## src/rtl/uart_tx_sequencer_if.sv

```systemverilog
// uart_tx_sequencer_if: APB bus between the sequencer (master) and the UART wrapper (slave).
interface uart_tx_sequencer_if #(
    parameter int PADDR_WIDTH = 32,
    parameter int PDATA_WIDTH = 32
);
    logic                   PSEL;
    logic                   PENABLE;
    logic                   PWRITE;
    logic [PADDR_WIDTH-1:0] PADDR;
    logic [PDATA_WIDTH-1:0] PWDATA;
    logic [PDATA_WIDTH-1:0] PRDATA;
    logic                   PREADY;
    logic                   PSLVERR;
    modport master (
        output PSEL, PENABLE, PWRITE, PADDR, PWDATA,
        input  PRDATA, PREADY, PSLVERR
    );
    modport slave (
        input  PSEL, PENABLE, PWRITE, PADDR, PWDATA,
        output PRDATA, PREADY, PSLVERR
    );
endinterface

```

## src/rtl/uart_tx_sequencer.sv

```systemverilog
// uart_tx_sequencer: APB master that initialises the UART wrapper and sends requester bytes round-robin.
// Optional UART_SEQ_TIMEOUT_EN bounds POLL to POLL_LIMIT STATS reads before taking the error path.
module uart_tx_sequencer #(
    parameter int          NREQ        = 2,
    parameter int          PADDR_WIDTH = 32,
    parameter int          PDATA_WIDTH = 32,
    parameter logic [31:0] BAUDIV_INIT = 32'd868,
    parameter int          TX_DONE_BIT = 0,
    parameter int          POLL_LIMIT  = 65535
) (
    input  logic                   PCLK,
    input  logic                   PRESET,
    input  logic [NREQ-1:0]        req,
    input  logic [8*NREQ-1:0]      req_data,
    output logic [NREQ-1:0]        ack,
    output logic                   ack_err,
    output logic                   busy,
    uart_tx_sequencer_if.master    apb
);
    localparam int IW = NREQ > 1 ? $clog2(NREQ) : 1;
    typedef enum logic [3:0] {
        S_INIT_BAUD, S_INIT_RST, S_INIT_CLR, S_IDLE, S_WR_DATA,
        S_WR_EN, S_POLL, S_ERR_RST, S_CLR, S_FIN
    } state_t;
    typedef enum logic [1:0] {P_GAP, P_SETUP, P_ACCESS} phase_t;
    state_t                 r_state;
    phase_t                 r_ph;
    logic [IW-1:0]          r_idx;
    logic [IW-1:0]          r_ptr;
    logic [7:0]             r_byte;
    logic                   r_err;
    logic                   r_seq;
    logic                   r_psel;
    logic                   r_penable;
    logic                   r_pwrite;
    logic [PADDR_WIDTH-1:0] r_paddr;
    logic [PDATA_WIDTH-1:0] r_pwdata;
    logic [NREQ-1:0]        r_ack;
    logic                   r_ack_err;
    logic                   r_busy;
    logic [IW-1:0]          w_gnt;
    logic [PADDR_WIDTH-1:0] w_addr;
    logic [PDATA_WIDTH-1:0] w_wdata;
    logic                   w_fail;
    logic                   w_tmo;
    state_t                 w_next;
`ifdef UART_SEQ_TIMEOUT_EN
    localparam int PCW = $clog2(POLL_LIMIT + 1);
    logic [PCW-1:0]         r_poll_cnt;
`endif
    assign apb.PSEL    = r_psel;
    assign apb.PENABLE = r_penable;
    assign apb.PWRITE  = r_pwrite;
    assign apb.PADDR   = r_paddr;
    assign apb.PWDATA  = r_pwdata;
    assign ack         = r_ack;
    assign ack_err     = r_ack_err;
    assign busy        = r_busy;
    // Scan downward so the nearest requester after the pointer wins.
    always_comb begin
        w_gnt = r_ptr;
        for (int k = NREQ; k >= 1; k--)
            if (req[(int'(r_ptr) + k) % NREQ]) w_gnt = IW'((int'(r_ptr) + k) % NREQ);
    end
    always_comb begin
        w_addr  = r_state == S_INIT_BAUD ? PADDR_WIDTH'(4) :
                  r_state == S_WR_DATA   ? PADDR_WIDTH'(2) :
                  r_state == S_POLL      ? PADDR_WIDTH'(1) : '0;
        w_wdata = r_state == S_INIT_BAUD ? PDATA_WIDTH'(BAUDIV_INIT) :
                  r_state == S_INIT_RST  ? PDATA_WIDTH'(4'hC) :
                  r_state == S_WR_DATA   ? PDATA_WIDTH'(r_byte) :
                  r_state == S_WR_EN     ? PDATA_WIDTH'(1) :
                  r_state == S_ERR_RST   ? PDATA_WIDTH'(4) : '0;
        w_fail  = apb.PSLVERR && (r_state inside {S_WR_DATA, S_WR_EN, S_POLL});
`ifdef UART_SEQ_TIMEOUT_EN
        w_tmo   = r_state == S_POLL && r_poll_cnt == PCW'(POLL_LIMIT - 1) && !apb.PRDATA[TX_DONE_BIT];
`else
        w_tmo   = 1'b0;
`endif
        w_next  = (w_fail || w_tmo)      ? S_ERR_RST :
                  r_state == S_INIT_BAUD ? S_INIT_RST :
                  r_state == S_INIT_RST  ? S_INIT_CLR :
                  r_state == S_WR_DATA   ? S_WR_EN :
                  r_state == S_WR_EN     ? S_POLL :
                  r_state == S_POLL      ? (apb.PRDATA[TX_DONE_BIT] ? S_CLR : S_POLL) :
                  r_state == S_ERR_RST   ? S_CLR : S_FIN;
    end
    always_ff @(posedge PCLK) begin
        if (PRESET) begin
            r_state   <= S_INIT_BAUD;
            r_ph      <= P_GAP;
            r_idx     <= '0;
            r_ptr     <= IW'(NREQ - 1);
            r_byte    <= '0;
            r_err     <= 1'b0;
            r_seq     <= 1'b0;
            r_psel    <= 1'b0;
            r_penable <= 1'b0;
            r_pwrite  <= 1'b0;
            r_paddr   <= '0;
            r_pwdata  <= '0;
            r_ack     <= '0;
            r_ack_err <= 1'b0;
            r_busy    <= 1'b1;
`ifdef UART_SEQ_TIMEOUT_EN
            r_poll_cnt <= '0;
`endif
        end else begin
            r_ack     <= '0;
            r_ack_err <= 1'b0;
            case (r_state)
                // Hold off during the ack cycle so a requester gets one cycle to drop req.
                S_IDLE: if (|req && !(|r_ack)) begin
                    r_idx   <= w_gnt;
                    r_ptr   <= w_gnt;
                    r_byte  <= req_data[8*w_gnt +: 8];
                    r_err   <= 1'b0;
                    r_seq   <= 1'b1;
                    r_busy  <= 1'b1;
                    r_state <= S_WR_DATA;
                end
                S_FIN: begin
                    r_state   <= S_IDLE;
                    r_busy    <= 1'b0;
                    r_ack     <= r_seq ? NREQ'(1) << r_idx : '0;
                    r_ack_err <= r_seq && r_err;
                    r_seq     <= 1'b0;
                end
                default: case (r_ph)
                    P_GAP: begin
                        r_psel   <= 1'b1;
                        r_paddr  <= w_addr;
                        r_pwdata <= w_wdata;
                        r_pwrite <= r_state != S_POLL;
                        r_ph     <= P_SETUP;
                    end
                    P_SETUP: begin
                        r_penable <= 1'b1;
                        r_ph      <= P_ACCESS;
                    end
                    default: if (apb.PREADY) begin
                        r_psel    <= 1'b0;
                        r_penable <= 1'b0;
                        r_ph      <= P_GAP;
                        r_state   <= w_next;
                        r_err     <= r_err || w_next == S_ERR_RST;
`ifdef UART_SEQ_TIMEOUT_EN
                        r_poll_cnt <= r_state == S_POLL ? r_poll_cnt + PCW'(1) : '0;
`endif
                    end
                endcase
            endcase
        end
    end
endmodule

```

## src/flat_wrapper.sv

```systemverilog
// flat-port wrapper written by rule: the top's interface ports become plain ports
module uart_tx_sequencer_flat 
#(
    parameter int          NREQ        = 2,
    parameter int          PADDR_WIDTH = 32,
    parameter int          PDATA_WIDTH = 32,
    parameter logic [31:0] BAUDIV_INIT = 32'd868,
    parameter int          TX_DONE_BIT = 0,
    parameter int          POLL_LIMIT  = 65535
)
  (PCLK, PRESET, req, req_data, ack, ack_err, busy, apb_PSEL, apb_PENABLE, apb_PWRITE, apb_PADDR, apb_PWDATA, apb_PRDATA, apb_PREADY, apb_PSLVERR);
  uart_tx_sequencer_if #(.PADDR_WIDTH(PADDR_WIDTH), .PDATA_WIDTH(PDATA_WIDTH)) apb_i ();
  input  logic PCLK;
  input  logic PRESET;
  input  logic [NREQ-1:0] req;
  input  logic [8*NREQ-1:0] req_data;
  output logic [NREQ-1:0] ack;
  output logic ack_err;
  output logic busy;
  output wire logic [$bits(apb_i.PSEL)-1:0] apb_PSEL;
  output wire logic [$bits(apb_i.PENABLE)-1:0] apb_PENABLE;
  output wire logic [$bits(apb_i.PWRITE)-1:0] apb_PWRITE;
  output wire logic [$bits(apb_i.PADDR)-1:0] apb_PADDR;
  output wire logic [$bits(apb_i.PWDATA)-1:0] apb_PWDATA;
  input wire logic [$bits(apb_i.PRDATA)-1:0] apb_PRDATA;
  input wire logic [$bits(apb_i.PREADY)-1:0] apb_PREADY;
  input wire logic [$bits(apb_i.PSLVERR)-1:0] apb_PSLVERR;
  assign apb_PSEL = apb_i.PSEL;
  assign apb_PENABLE = apb_i.PENABLE;
  assign apb_PWRITE = apb_i.PWRITE;
  assign apb_PADDR = apb_i.PADDR;
  assign apb_PWDATA = apb_i.PWDATA;
  assign apb_i.PRDATA = apb_PRDATA;
  assign apb_i.PREADY = apb_PREADY;
  assign apb_i.PSLVERR = apb_PSLVERR;
  uart_tx_sequencer #(.NREQ(NREQ), .PADDR_WIDTH(PADDR_WIDTH), .PDATA_WIDTH(PDATA_WIDTH), .BAUDIV_INIT(BAUDIV_INIT), .TX_DONE_BIT(TX_DONE_BIT), .POLL_LIMIT(POLL_LIMIT)) u_core (.PCLK(PCLK), .PRESET(PRESET), .req(req), .req_data(req_data), .ack(ack), .ack_err(ack_err), .busy(busy), .apb(apb_i));
endmodule
```

## config.mk

```make
export PLATFORM = ihp-sg13g2
export DESIGN_NAME = uart_tx_sequencer_flat
export DESIGN_NICKNAME = d
export VERILOG_FILES = /design/src/rtl/uart_tx_sequencer_if.sv /design/src/rtl/uart_tx_sequencer.sv /design/src/flat_wrapper.sv
export SDC_FILE = /design/constraint.sdc
export NUM_CORES = 1
export LEC_CHECK = 0
export BUFFER_PORTS_ARGS = -buffer_cell sg13g2_buf_4
export CORE_ASPECT_RATIO = 0.7
export CORE_MARGIN = 20
export CORE_UTILIZATION = 35
export CTS_CLUSTER_SIZE = 6
export DETAILED_ROUTE_END_ITERATION = 6
export GPL_TIMING_DRIVEN = 0
export PLACE_DENSITY_LB_ADDON = 0.15
export SLEW_MARGIN = 20
export SYNTH_ARGS = -nofsm -noshare
export SYNTH_HDL_FRONTEND = slang
export SYNTH_SLANG_ARGS = --single-unit
```

## constraint.sdc

```tcl
create_clock -name PCLK -period 1.15 [get_ports PCLK]
set_clock_uncertainty 0.15 [all_clocks]
set_input_delay 0.115 -clock PCLK [delete_from_list [all_inputs] [get_ports PCLK]]
set_output_delay 0.115 -clock PCLK [all_outputs]
set_load 0.1 [all_outputs]
```

==> Word-level counts from Yosys, hierarchy flattened <==
Index checks and enable logic that the tools add are counted.
{ "word_totals": {"ff_bits": 89, "latchBits": 0, "ramBits": 0, "mem_bits_ro": 0, "inputBits": 54, "out_inout_bits": 71, "word_cells": 108, "memories": 0} }
{ "op_classes": {"add_sub_neg": 2, "n_mul": 0, "div_mod_pow": 0, "magnitude_cmp": 2, "n_eq_ne": 13, "shifts": 2, "n_mux": 39, "bitwise_logic": 7, "n_reduce_logical": 28} }
{ "op_table": {"columns": ["operator", "count"], "rows": [
  ["$mux 32", 6],
  ["$mux 4", 10],
  ["$eq 4x3->1 const B", 5],
  ["$shiftx 16x5->8", 1],
  ["$mux 1", 15],
  ["$reduce_or 2->1", 5],
  ["$reduce_and 3->1", 3],
  ["$reduce_bool 3->1", 3],
  ["$pmux 1 s2", 4],
  ["$pmux 4 s2", 1],
  ["$reduce_and 2->1", 4],
  ["$reduce_bool 2->1", 4],
  ["$lt 2x3->1 const B", 2],
  ["$not 1->1", 5],
  ["$eq 4x1->1 const B", 1],
  ["$eq 4x2->1 const B", 1],
  ["$eq 4x4->1 const B", 1],
  ["$logic_not 4->1", 1],
  ["$ne 2x1->1 const B", 2],
  ["$ne 4x3->1 const B", 1],
  ["$pmux 2 s2", 1],
  ["$reduce_and 4->1", 1],
  ["$logic_and 1x1->1", 3],
  ["$mux 3", 1],
  ["10 further kinds", 12]
]} }

==> Logic depth before layout (Yosys ltp) <==
Gate-level depths: netlist (run 1).
{ "logic_depth": {"word_depth": 13, "ltp_mapped": 6, "ltp_nobuf": 5} }

==> Worst setup path after synthesis (run 1) <==
No wires, ideal clock.
{ "synth_timing": {"path_type": "register to register", "start": "reg u_core.r_ack[0] (netlist: u_core.ack[0])", "end": "reg u_core.r_byte[0]", "setup_ps": 130, "t_arrival_ps": 1021, "required_time_ps": 870, "setup_slack_ps": -150, "path_stages_with_launch": 7, "path_buffers": 1, "period_less_slack_ps": 1300, "cell_sequence": "dfrbpq_1 -> nor2_1 -> nor2b_1 -> and2_1 -> buf_2 -> nor2_1 -> nor3_1"} }
{ "synth_via": {"elab_chain_cells": 4} }
{ "synth_rtl": {"columns": ["item", "line", "text"], "rows": [
  ["from (decl)", "uart_tx_sequencer.sv:38", "logic [NREQ-1:0] r_ack;"],
  ["from (signal assigned)", "uart_tx_sequencer.sv:125", "r_ack <= r_seq ? NREQ'(1) << r_idx : '0;"],
  ["$reduce_or 2->1", "uart_tx_sequencer.sv:113", "S_IDLE: if (|req && !(|r_ack)) begin"],
  ["$logic_not 1->1", "uart_tx_sequencer.sv:113", null],
  ["$logic_and 1x1->1", "uart_tx_sequencer.sv:113", null],
  ["$reduce_and 2->1 (no source line)", null, null],
  ["to (signal assigned)", "uart_tx_sequencer.sv:116", "r_byte <= req_data[8*w_gnt +: 8];"],
  ["to (decl)", "uart_tx_sequencer.sv:30", "logic [7:0] r_byte;"]
]} }
Every way passes these cells.
A chain may end at the register's enable or synchronous reset.

==> Worst setup path after layout (run 1) <==
{ "layout_timing": {"start": "reg u_core.r_state[1]", "end": "reg u_core.r_pwrite (netlist: u_core.apb.PWRITE)"} }
{ "layout_via": {"elab_chain_cells": 4, "elab_cells_between_ends": 6, "cone_classes": "eq/ne: 3; bitwise: 1; reduce/logical: 2"} }
{ "layout_rtl": {"columns": ["item", "line", "text"], "rows": [
  ["from (decl)", "uart_tx_sequencer.sv:26", "state_t r_state;"],
  ["from (signal assigned)", "uart_tx_sequencer.sv:145", "r_state <= w_next;"],
  ["$eq 4x2->1 / $eq 4x4->1 (equally long branches)", "uart_tx_sequencer.sv:111", "case (r_state)"],
  ["$reduce_or 2->1 (no source line)", null, null],
  ["$not 1->1 (no source line)", null, null],
  ["$reduce_and 2->1 (no source line)", null, null],
  ["to (signal assigned)", "uart_tx_sequencer.sv:99", "r_pwrite <= 1'b0;"],
  ["to (signal assigned)", "uart_tx_sequencer.sv:134", "r_pwrite <= r_state != S_POLL;"],
  ["to (decl)", "uart_tx_sequencer.sv:35", "logic r_pwrite;"]
]} }
Several ways; a longest one is shown, not always the timed one.

==> metrics.txt, run 1 <==
sequential element share of the synthesized area=46.6%; Fin Hold WS=0.0214 ns; Static Leak=0.302 uW; die area=0.0209 sq mm; Antenna Diode Count=0; via count=1971; Final Hold Viols=0; final worst slack=-0.0539 ns; Port-buffer cells=41; fin cells=452; outcome=finished with violations; CTS sink count=36; Mapped Area=0.00379 sq mm; Detailed Route WL=9.52 mm; Post-synth top cells=buf_1 (59), dfrbpq_1 (36), nor2_1 (31), a21oi_1 (24), nand2_1 (22); Wirelength per Cell=21.1 microns; IO Pins=125; warning count from the yosys run=1; CP Class=reg -> reg; WL Metal2=5.30 mm; VDD IR max=0.00574 V; prevailing post-synth register cell=dfrbpq_1; Worst setup SP type=register; final setup TNS=-0.434 ns; RSZ-0062 raised after global routing=yes; Placer Congestion=0.510; Hold Crit Class=in -> reg; filler cell count in the final layout=590; Final HPWL DP=7.29 mm; Final setup viols=17; ratio of cells with drive above 1 in the final layout=26.5%; pwr/cell area=545 mW/mm^2; CP peak stage delay=0.23 ns; Via density=4.36; WP data required=1.11 ns; TritonCTS Buffers=9; DRC Markers=0; Reg clk slew, reported paths=0.05 ns; Placed Cells=404; Initial DRC Count=61; nets@finish=501; Tmin final=1.20 ns; max-slew violation count=0; DR WL Metal4=152 microns; Synth-to-Final Area Change=58.9%; width of the die=164 microns; Crit. End Element=register; vias in the first global route=2106; antenna violations before repair=0; Max Cap Viol=0; CP max FO=8; Max Root-Sink Buffers=2; FF/Latch Area=0.00177 sq mm; Slew HR=89.3%; library cells used by synthesis=28; flops & latches, synth=36; initial core utilization=36.8%; Rows=22; max-fanout violation count=0; post-synth top area cell=dfrbpq_1; Initial DRT Pass Iterations=4; global route overflow=0; wire length on Metal3=4.07 mm; synth top area cells=dfrbpq_1 (47%), buf_1 (11%), nor2_1 (5.9%), a21oi_1 (5.8%), mux2_1 (4.8%); failing checks=setup timing; first-pass GRT wire length=14.0 mm; Worst-Skew Late Latency=0.23 ns; die height=127 microns; cell family with most CP delay=simple AND/OR/NAND/NOR gates; multi-input logic area=0.00167 sq mm; total track usage=6.14%; crit share post-route=105%; tap cell count=0; Synth top area share=46.6%; top-count cell post-synth=buf_1; CP bufs+invs=3; CTS tree=built; Root Driver=buf_4; post-synthesis average cell area=14.2 sq um; CP Data Arrival Time=1.16 ns; H-tree depth=3; pin count of the biggest net entering global routing=9; post-route ant nets=0; fmax=831 MHz; CORE AREA=0.0103 sq mm; worst slew pin tran=0.267 ns; Critical Path Slowest Stage Cell=dfrbpq_2; Syn Inst Count=266; crit-path cells=xnor2_1, nand2b_2, buf_2, nand2_2, buf_8, buf_16, a21oi_2, and2_1
[final cells by class]
type                    count  share of cell area (%)
plain buffers              63                    8.98
clock buffers              12                    2.53
clock inverters             4                   0.362
inverters                   6                   0.573
multi-input cells         158                    27.8
flip-flops and latches     36                    29.5
tie cells                  87                    10.5
repair buffers             86                    19.7
[kinds of logic after synthesis]
group / Yosys count / share of synthesized area (%)
flip-flops: 36 / 46.6
AND/OR/NAND/NOR: 109 / 24.9
multiplexers: 10 / 4.79
XOR/XNOR: 1 / 0.383
buffers and inverters: 70 / 13.4
AO/OA/AOI/OAI: 38 / 9.63
other: 2 / 0.383
[stage by stage]
stage	total power (uW)	setup slack (ns)	utilization (%)	area, sq um
2_1_floorplan	2400	0.00449	-	4410
3_3_place_gp	2520	-0.202	48.6	5010
3_5_place_dp	2540	-0.290	49.5	5100
4_1_cts	3210	-0.0744	54.3	5590
5_1_grt	3400	-0.127	58.4	6020
6_report	3280	-0.0539	58.4	6020
[flip-flops by register name (all words and copies together), names as in the netlist]
register / cells
u_core.apb.PWDATA: 9
u_core.r_byte: 8
u_core.r_state: 4
u_core.ack: 2
u_core.apb.PADDR: 2
u_core.r_ph: 2
u_core.ack_err: 1
u_core.apb.PENABLE: 1
u_core.apb.PSEL: 1
u_core.apb.PWRITE: 1
u_core.busy: 1
u_core.r_err: 1
u_core.r_idx: 1
u_core.r_ptr: 1
u_core.r_seq: 1
[worst paths after layout]
kind / slack, ns / cells past startpoint / to / startpoint
setup / recovery: -0.05 / 8 / u_core.apb.PWRITE / u_core.r_state[1]
hold / removal: 0.02 / 4 / u_core.r_err / apb_PSLVERR
setup reg to reg: -0.05 / 8 / u_core.apb.PWRITE / u_core.r_state[1]
hold reg to reg: 0.12 / 1 / u_core.ack[0] / u_core.r_idx
[power breakdown]
group          internal [uW]  switching, uW
Combinational            247            631
Sequential              1730           23.6
Clock                    326            318
Total                   2300            973
[placed cells by master, fill, tap and decap left out, types with 3 or more instances in the layout]
cell / synthesis / routed
buf_1: 59 / 86
tielo: 1 / 51
buf_4: 0 / 50
tiehi: 1 / 36
dfrbpq_1: 36 / 30
nor2_1: 31 / 27
a21oi_1: 24 / 15
buf_8: 0 / 13
nand2_1: 22 / 13
nand2_2: 1 / 10
a21oi_2: 1 / 10
nand2b_1: 11 / 10
mux2_1: 10 / 10
inv_1: 6 / 9
nor3_2: 2 / 8
buf_2: 5 / 8
nand3_1: 7 / 7
o21ai_1: 7 / 7
nor3_1: 13 / 7
nor2b_1: 7 / 6
dfrbpq_2: 0 / 6
and2_1: 6 / 5
nor2_2: 0 / 4
a22oi_1: 4 / 4
buf_16: 0 / 3
[timing repair]
action	CTS	global route
hold buffers	0	1
setup endpoints to repair	32	35
setup buffers	20	15
pin swaps	22	16
hold endpoints to repair	0	2
resized for setup	35	46
[layer usage]
| metal | GRT usage (%) | vias up | share of wire (%) |
|---|---|---|---|
| Metal1 | - | 1135 | - |
| Metal2 | 14.5 | 813 | 56 |
| Metal3 | 10.5 | 23 | 43 |
| Metal4 | 0 | 0 | 1.6 |
| Metal5 | 0 | - | 0 |
[worst min-delay path: stages]
cell and delay (ns):
buf_4 0.06, and2_1 0.07, a21oi_1 0.09, nor3_2 0.04
Power figures use the tool's default switching activity.
==> inputs of run 2 (changes only) <==
Settings changed: HOLD_SLACK_MARGIN set to 0.15.
==> metrics.txt, run 2 (synthesized netlist as in run 1, its figures left out) <==
r2r endpoint=u_core.r_state[1]; die area=0.0209 sq mm; IO Pins=125; reg2reg path depth=5; max-slew violation count=0; Final Hold Viols=0; Comb power frac=27.0%; CP peak stage delay=0.22 ns; pin count of the biggest net entering global routing=9; FF/Latch Area=0.00177 sq mm; hold path startpoint=apb_PREADY; crit share post-route=107%; Final HPWL DP=7.29 mm; die height=127 microns; Port-buffer cells=41; width of the die=164 microns; CTS tree=built; GR Util Metal2=15.4%; GR Util Metal4=0%; max reg flops=9; Slew HR=90.4%; Rows=22; register share of total power=53.4%; filler cell count in the final layout=577; cell family with most CP delay=flip-flops; sw frac=29.4%; nets@finish=513; CP Data Arrival Time=1.19 ns; Hold-fix buffers, CTS=22; ratio of cells with drive above 1 in the final layout=22.2%; Wirelength per Cell=20.7 microns; Initial DRT Pass Iterations=4; worst slew pin tran=0.240 ns; Design Power=3280 uW; Internal Power=2320 uW; first-pass GRT wire length=14.7 mm; multi-input logic area=0.00161 sq mm; Final setup viols=20; CTS sink count=36; Worst setup SP type=register; CORE AREA=0.0103 sq mm; pwr/cell area=536 mW/mm^2; total track usage=6.45%; Clk pwr share=19.5%; reg2reg start=u_core.r_state[1]; DRC Markers=0; TritonCTS Buffers=9; Antenna Diode Count=0; busiest grt layer=Metal2; Max Cap Viol=0; Reg clk slew, reported paths=0.05 ns; Initial DRC Count=79; Tmin final=1.23 ns; Placer Congestion=0.510; post-route ant nets=0; R2R Setup Slk=-0.08 ns; hold depth=4; CP bufs+invs=0; Worst-Skew Late Latency=0.23 ns; most frequent cells in the layout=buf_1 (80), buf_4 (55), tielo (51), tiehi (36), dfrbpq_1 (30); Synth-to-Final Area Change=61.6%; CP max FO=5; WP data required=1.11 ns; RSZ-0062 raised after global routing=yes; Root Driver=buf_4; CP Class=reg -> reg; Layout Utilization=59.4%; Critical Path Slowest Stage Cell=dfrbpq_2; vias in the first global route=2204; fmax=815 MHz; outcome=finished with violations; hold endpoint=u_core.apb.PSEL; max-fanout violation count=0; initial core utilization=36.8%; failing checks=setup timing; crit-path cells=xnor2_1, nand2b_2, a22oi_1, mux2_1, nor2_2; commonest non-fill, non-tap cell in the layout=buf_1; final setup TNS=-0.628 ns; Detailed Route WL=9.63 mm; VDD IR max=0.00627 V; Net Switching=965 uW; final worst slack=-0.0768 ns; tap cell count=0; Crit. End Element=register; Max Root-Sink Buffers=2; global route overflow=0; GR Layer Usage Metal3=10.9%; Via density=4.31; H-tree depth=3; Hold Crit Class=in -> reg; antenna violations before repair=0; Static Leak=0.300 uW; via count=2000
run 2: cell count changes in the layout (fill, tap and decap cells not counted), sizes merged:
cell and change:
buf -9, dlygate4sd3 +20, dlygate4sd2 +1
run 2: power by group through the flow:
stage	Clock [uW]	Combinational [uW]	Sequential, uW
floorplan	0	519	1880
global route	716	931	1750
CTS	656	842	1750
global placement	0	752	1770
detailed placement	0	766	1770
finish	641	887	1750
run 2: worst reg2reg max path, stage by stage, from the launching register on:
cell	delay, ns
dfrbpq_2	0.22
xnor2_1	0.11
nand2b_2	0.15
a22oi_1	0.22
mux2_1	0.22
nor2_2	0.05
run 2: repair_timing:
item,CTS,global route
hold endpoints to repair,19,6
cloned,0,0
setup buffers,20,7
gates resized for setup,35,24
pin swaps,22,7
setup endpoints to repair,32,36
run 2: through the flow:
step                worst slack [ns]  hold WS, ns  instance area, sq um  std cells
floorplan                    0.00449       0.0874                  4410        351
global placement              -0.202        0.110                  5010        392
detailed placement            -0.290        0.118                  5100        404
CTS                          -0.0744      0.00679                  5950        461
global route                  -0.150     -0.00619                  6120        464
finish                       -0.0768      0.00293                  6120        464
run 2: final cells by class:
cell class                 count  share of cell area [%]
inverter                       6                   0.534
multi-input combinational    158                    26.3
clock buffer                  12                    2.49
sequential                    36                    29.0
buffer                        62                    7.92
tie                           87                    10.3
clock inverter                 4                   0.356
timing repair buffer          99                    23.1
run 2: worst max path at each step:
stage / from / endpoint / slack (ns) / depth (start not counted)
final: u_core.r_state[1] / u_core.r_state[1] / -0.08 / 5
after global routing: u_core.r_state[1] / u_core.r_state[1] / -0.15 / 5
after CTS: u_core.r_state[1] / u_core.r_state[1] / -0.07 / 5
after detailed placement: u_core.r_state[1] / u_core.apb.PWRITE / -0.29 / 7
after global placement: u_core.r_state[0] / u_core.r_state[1] / -0.20 / 5
after floorplan: u_core.r_state[0] / u_core.r_state[1] / 0.004 / 5
run 2: metal layers:
layer / up-vias / wire, microns / share of wire, %
Metal2: 820 / 5280 / 55
Metal3: 25 / 4240 / 44
Metal4: 0 / 104 / 1.1
Metal5: - / 0 / 0
Metal1: 1155 / - / -
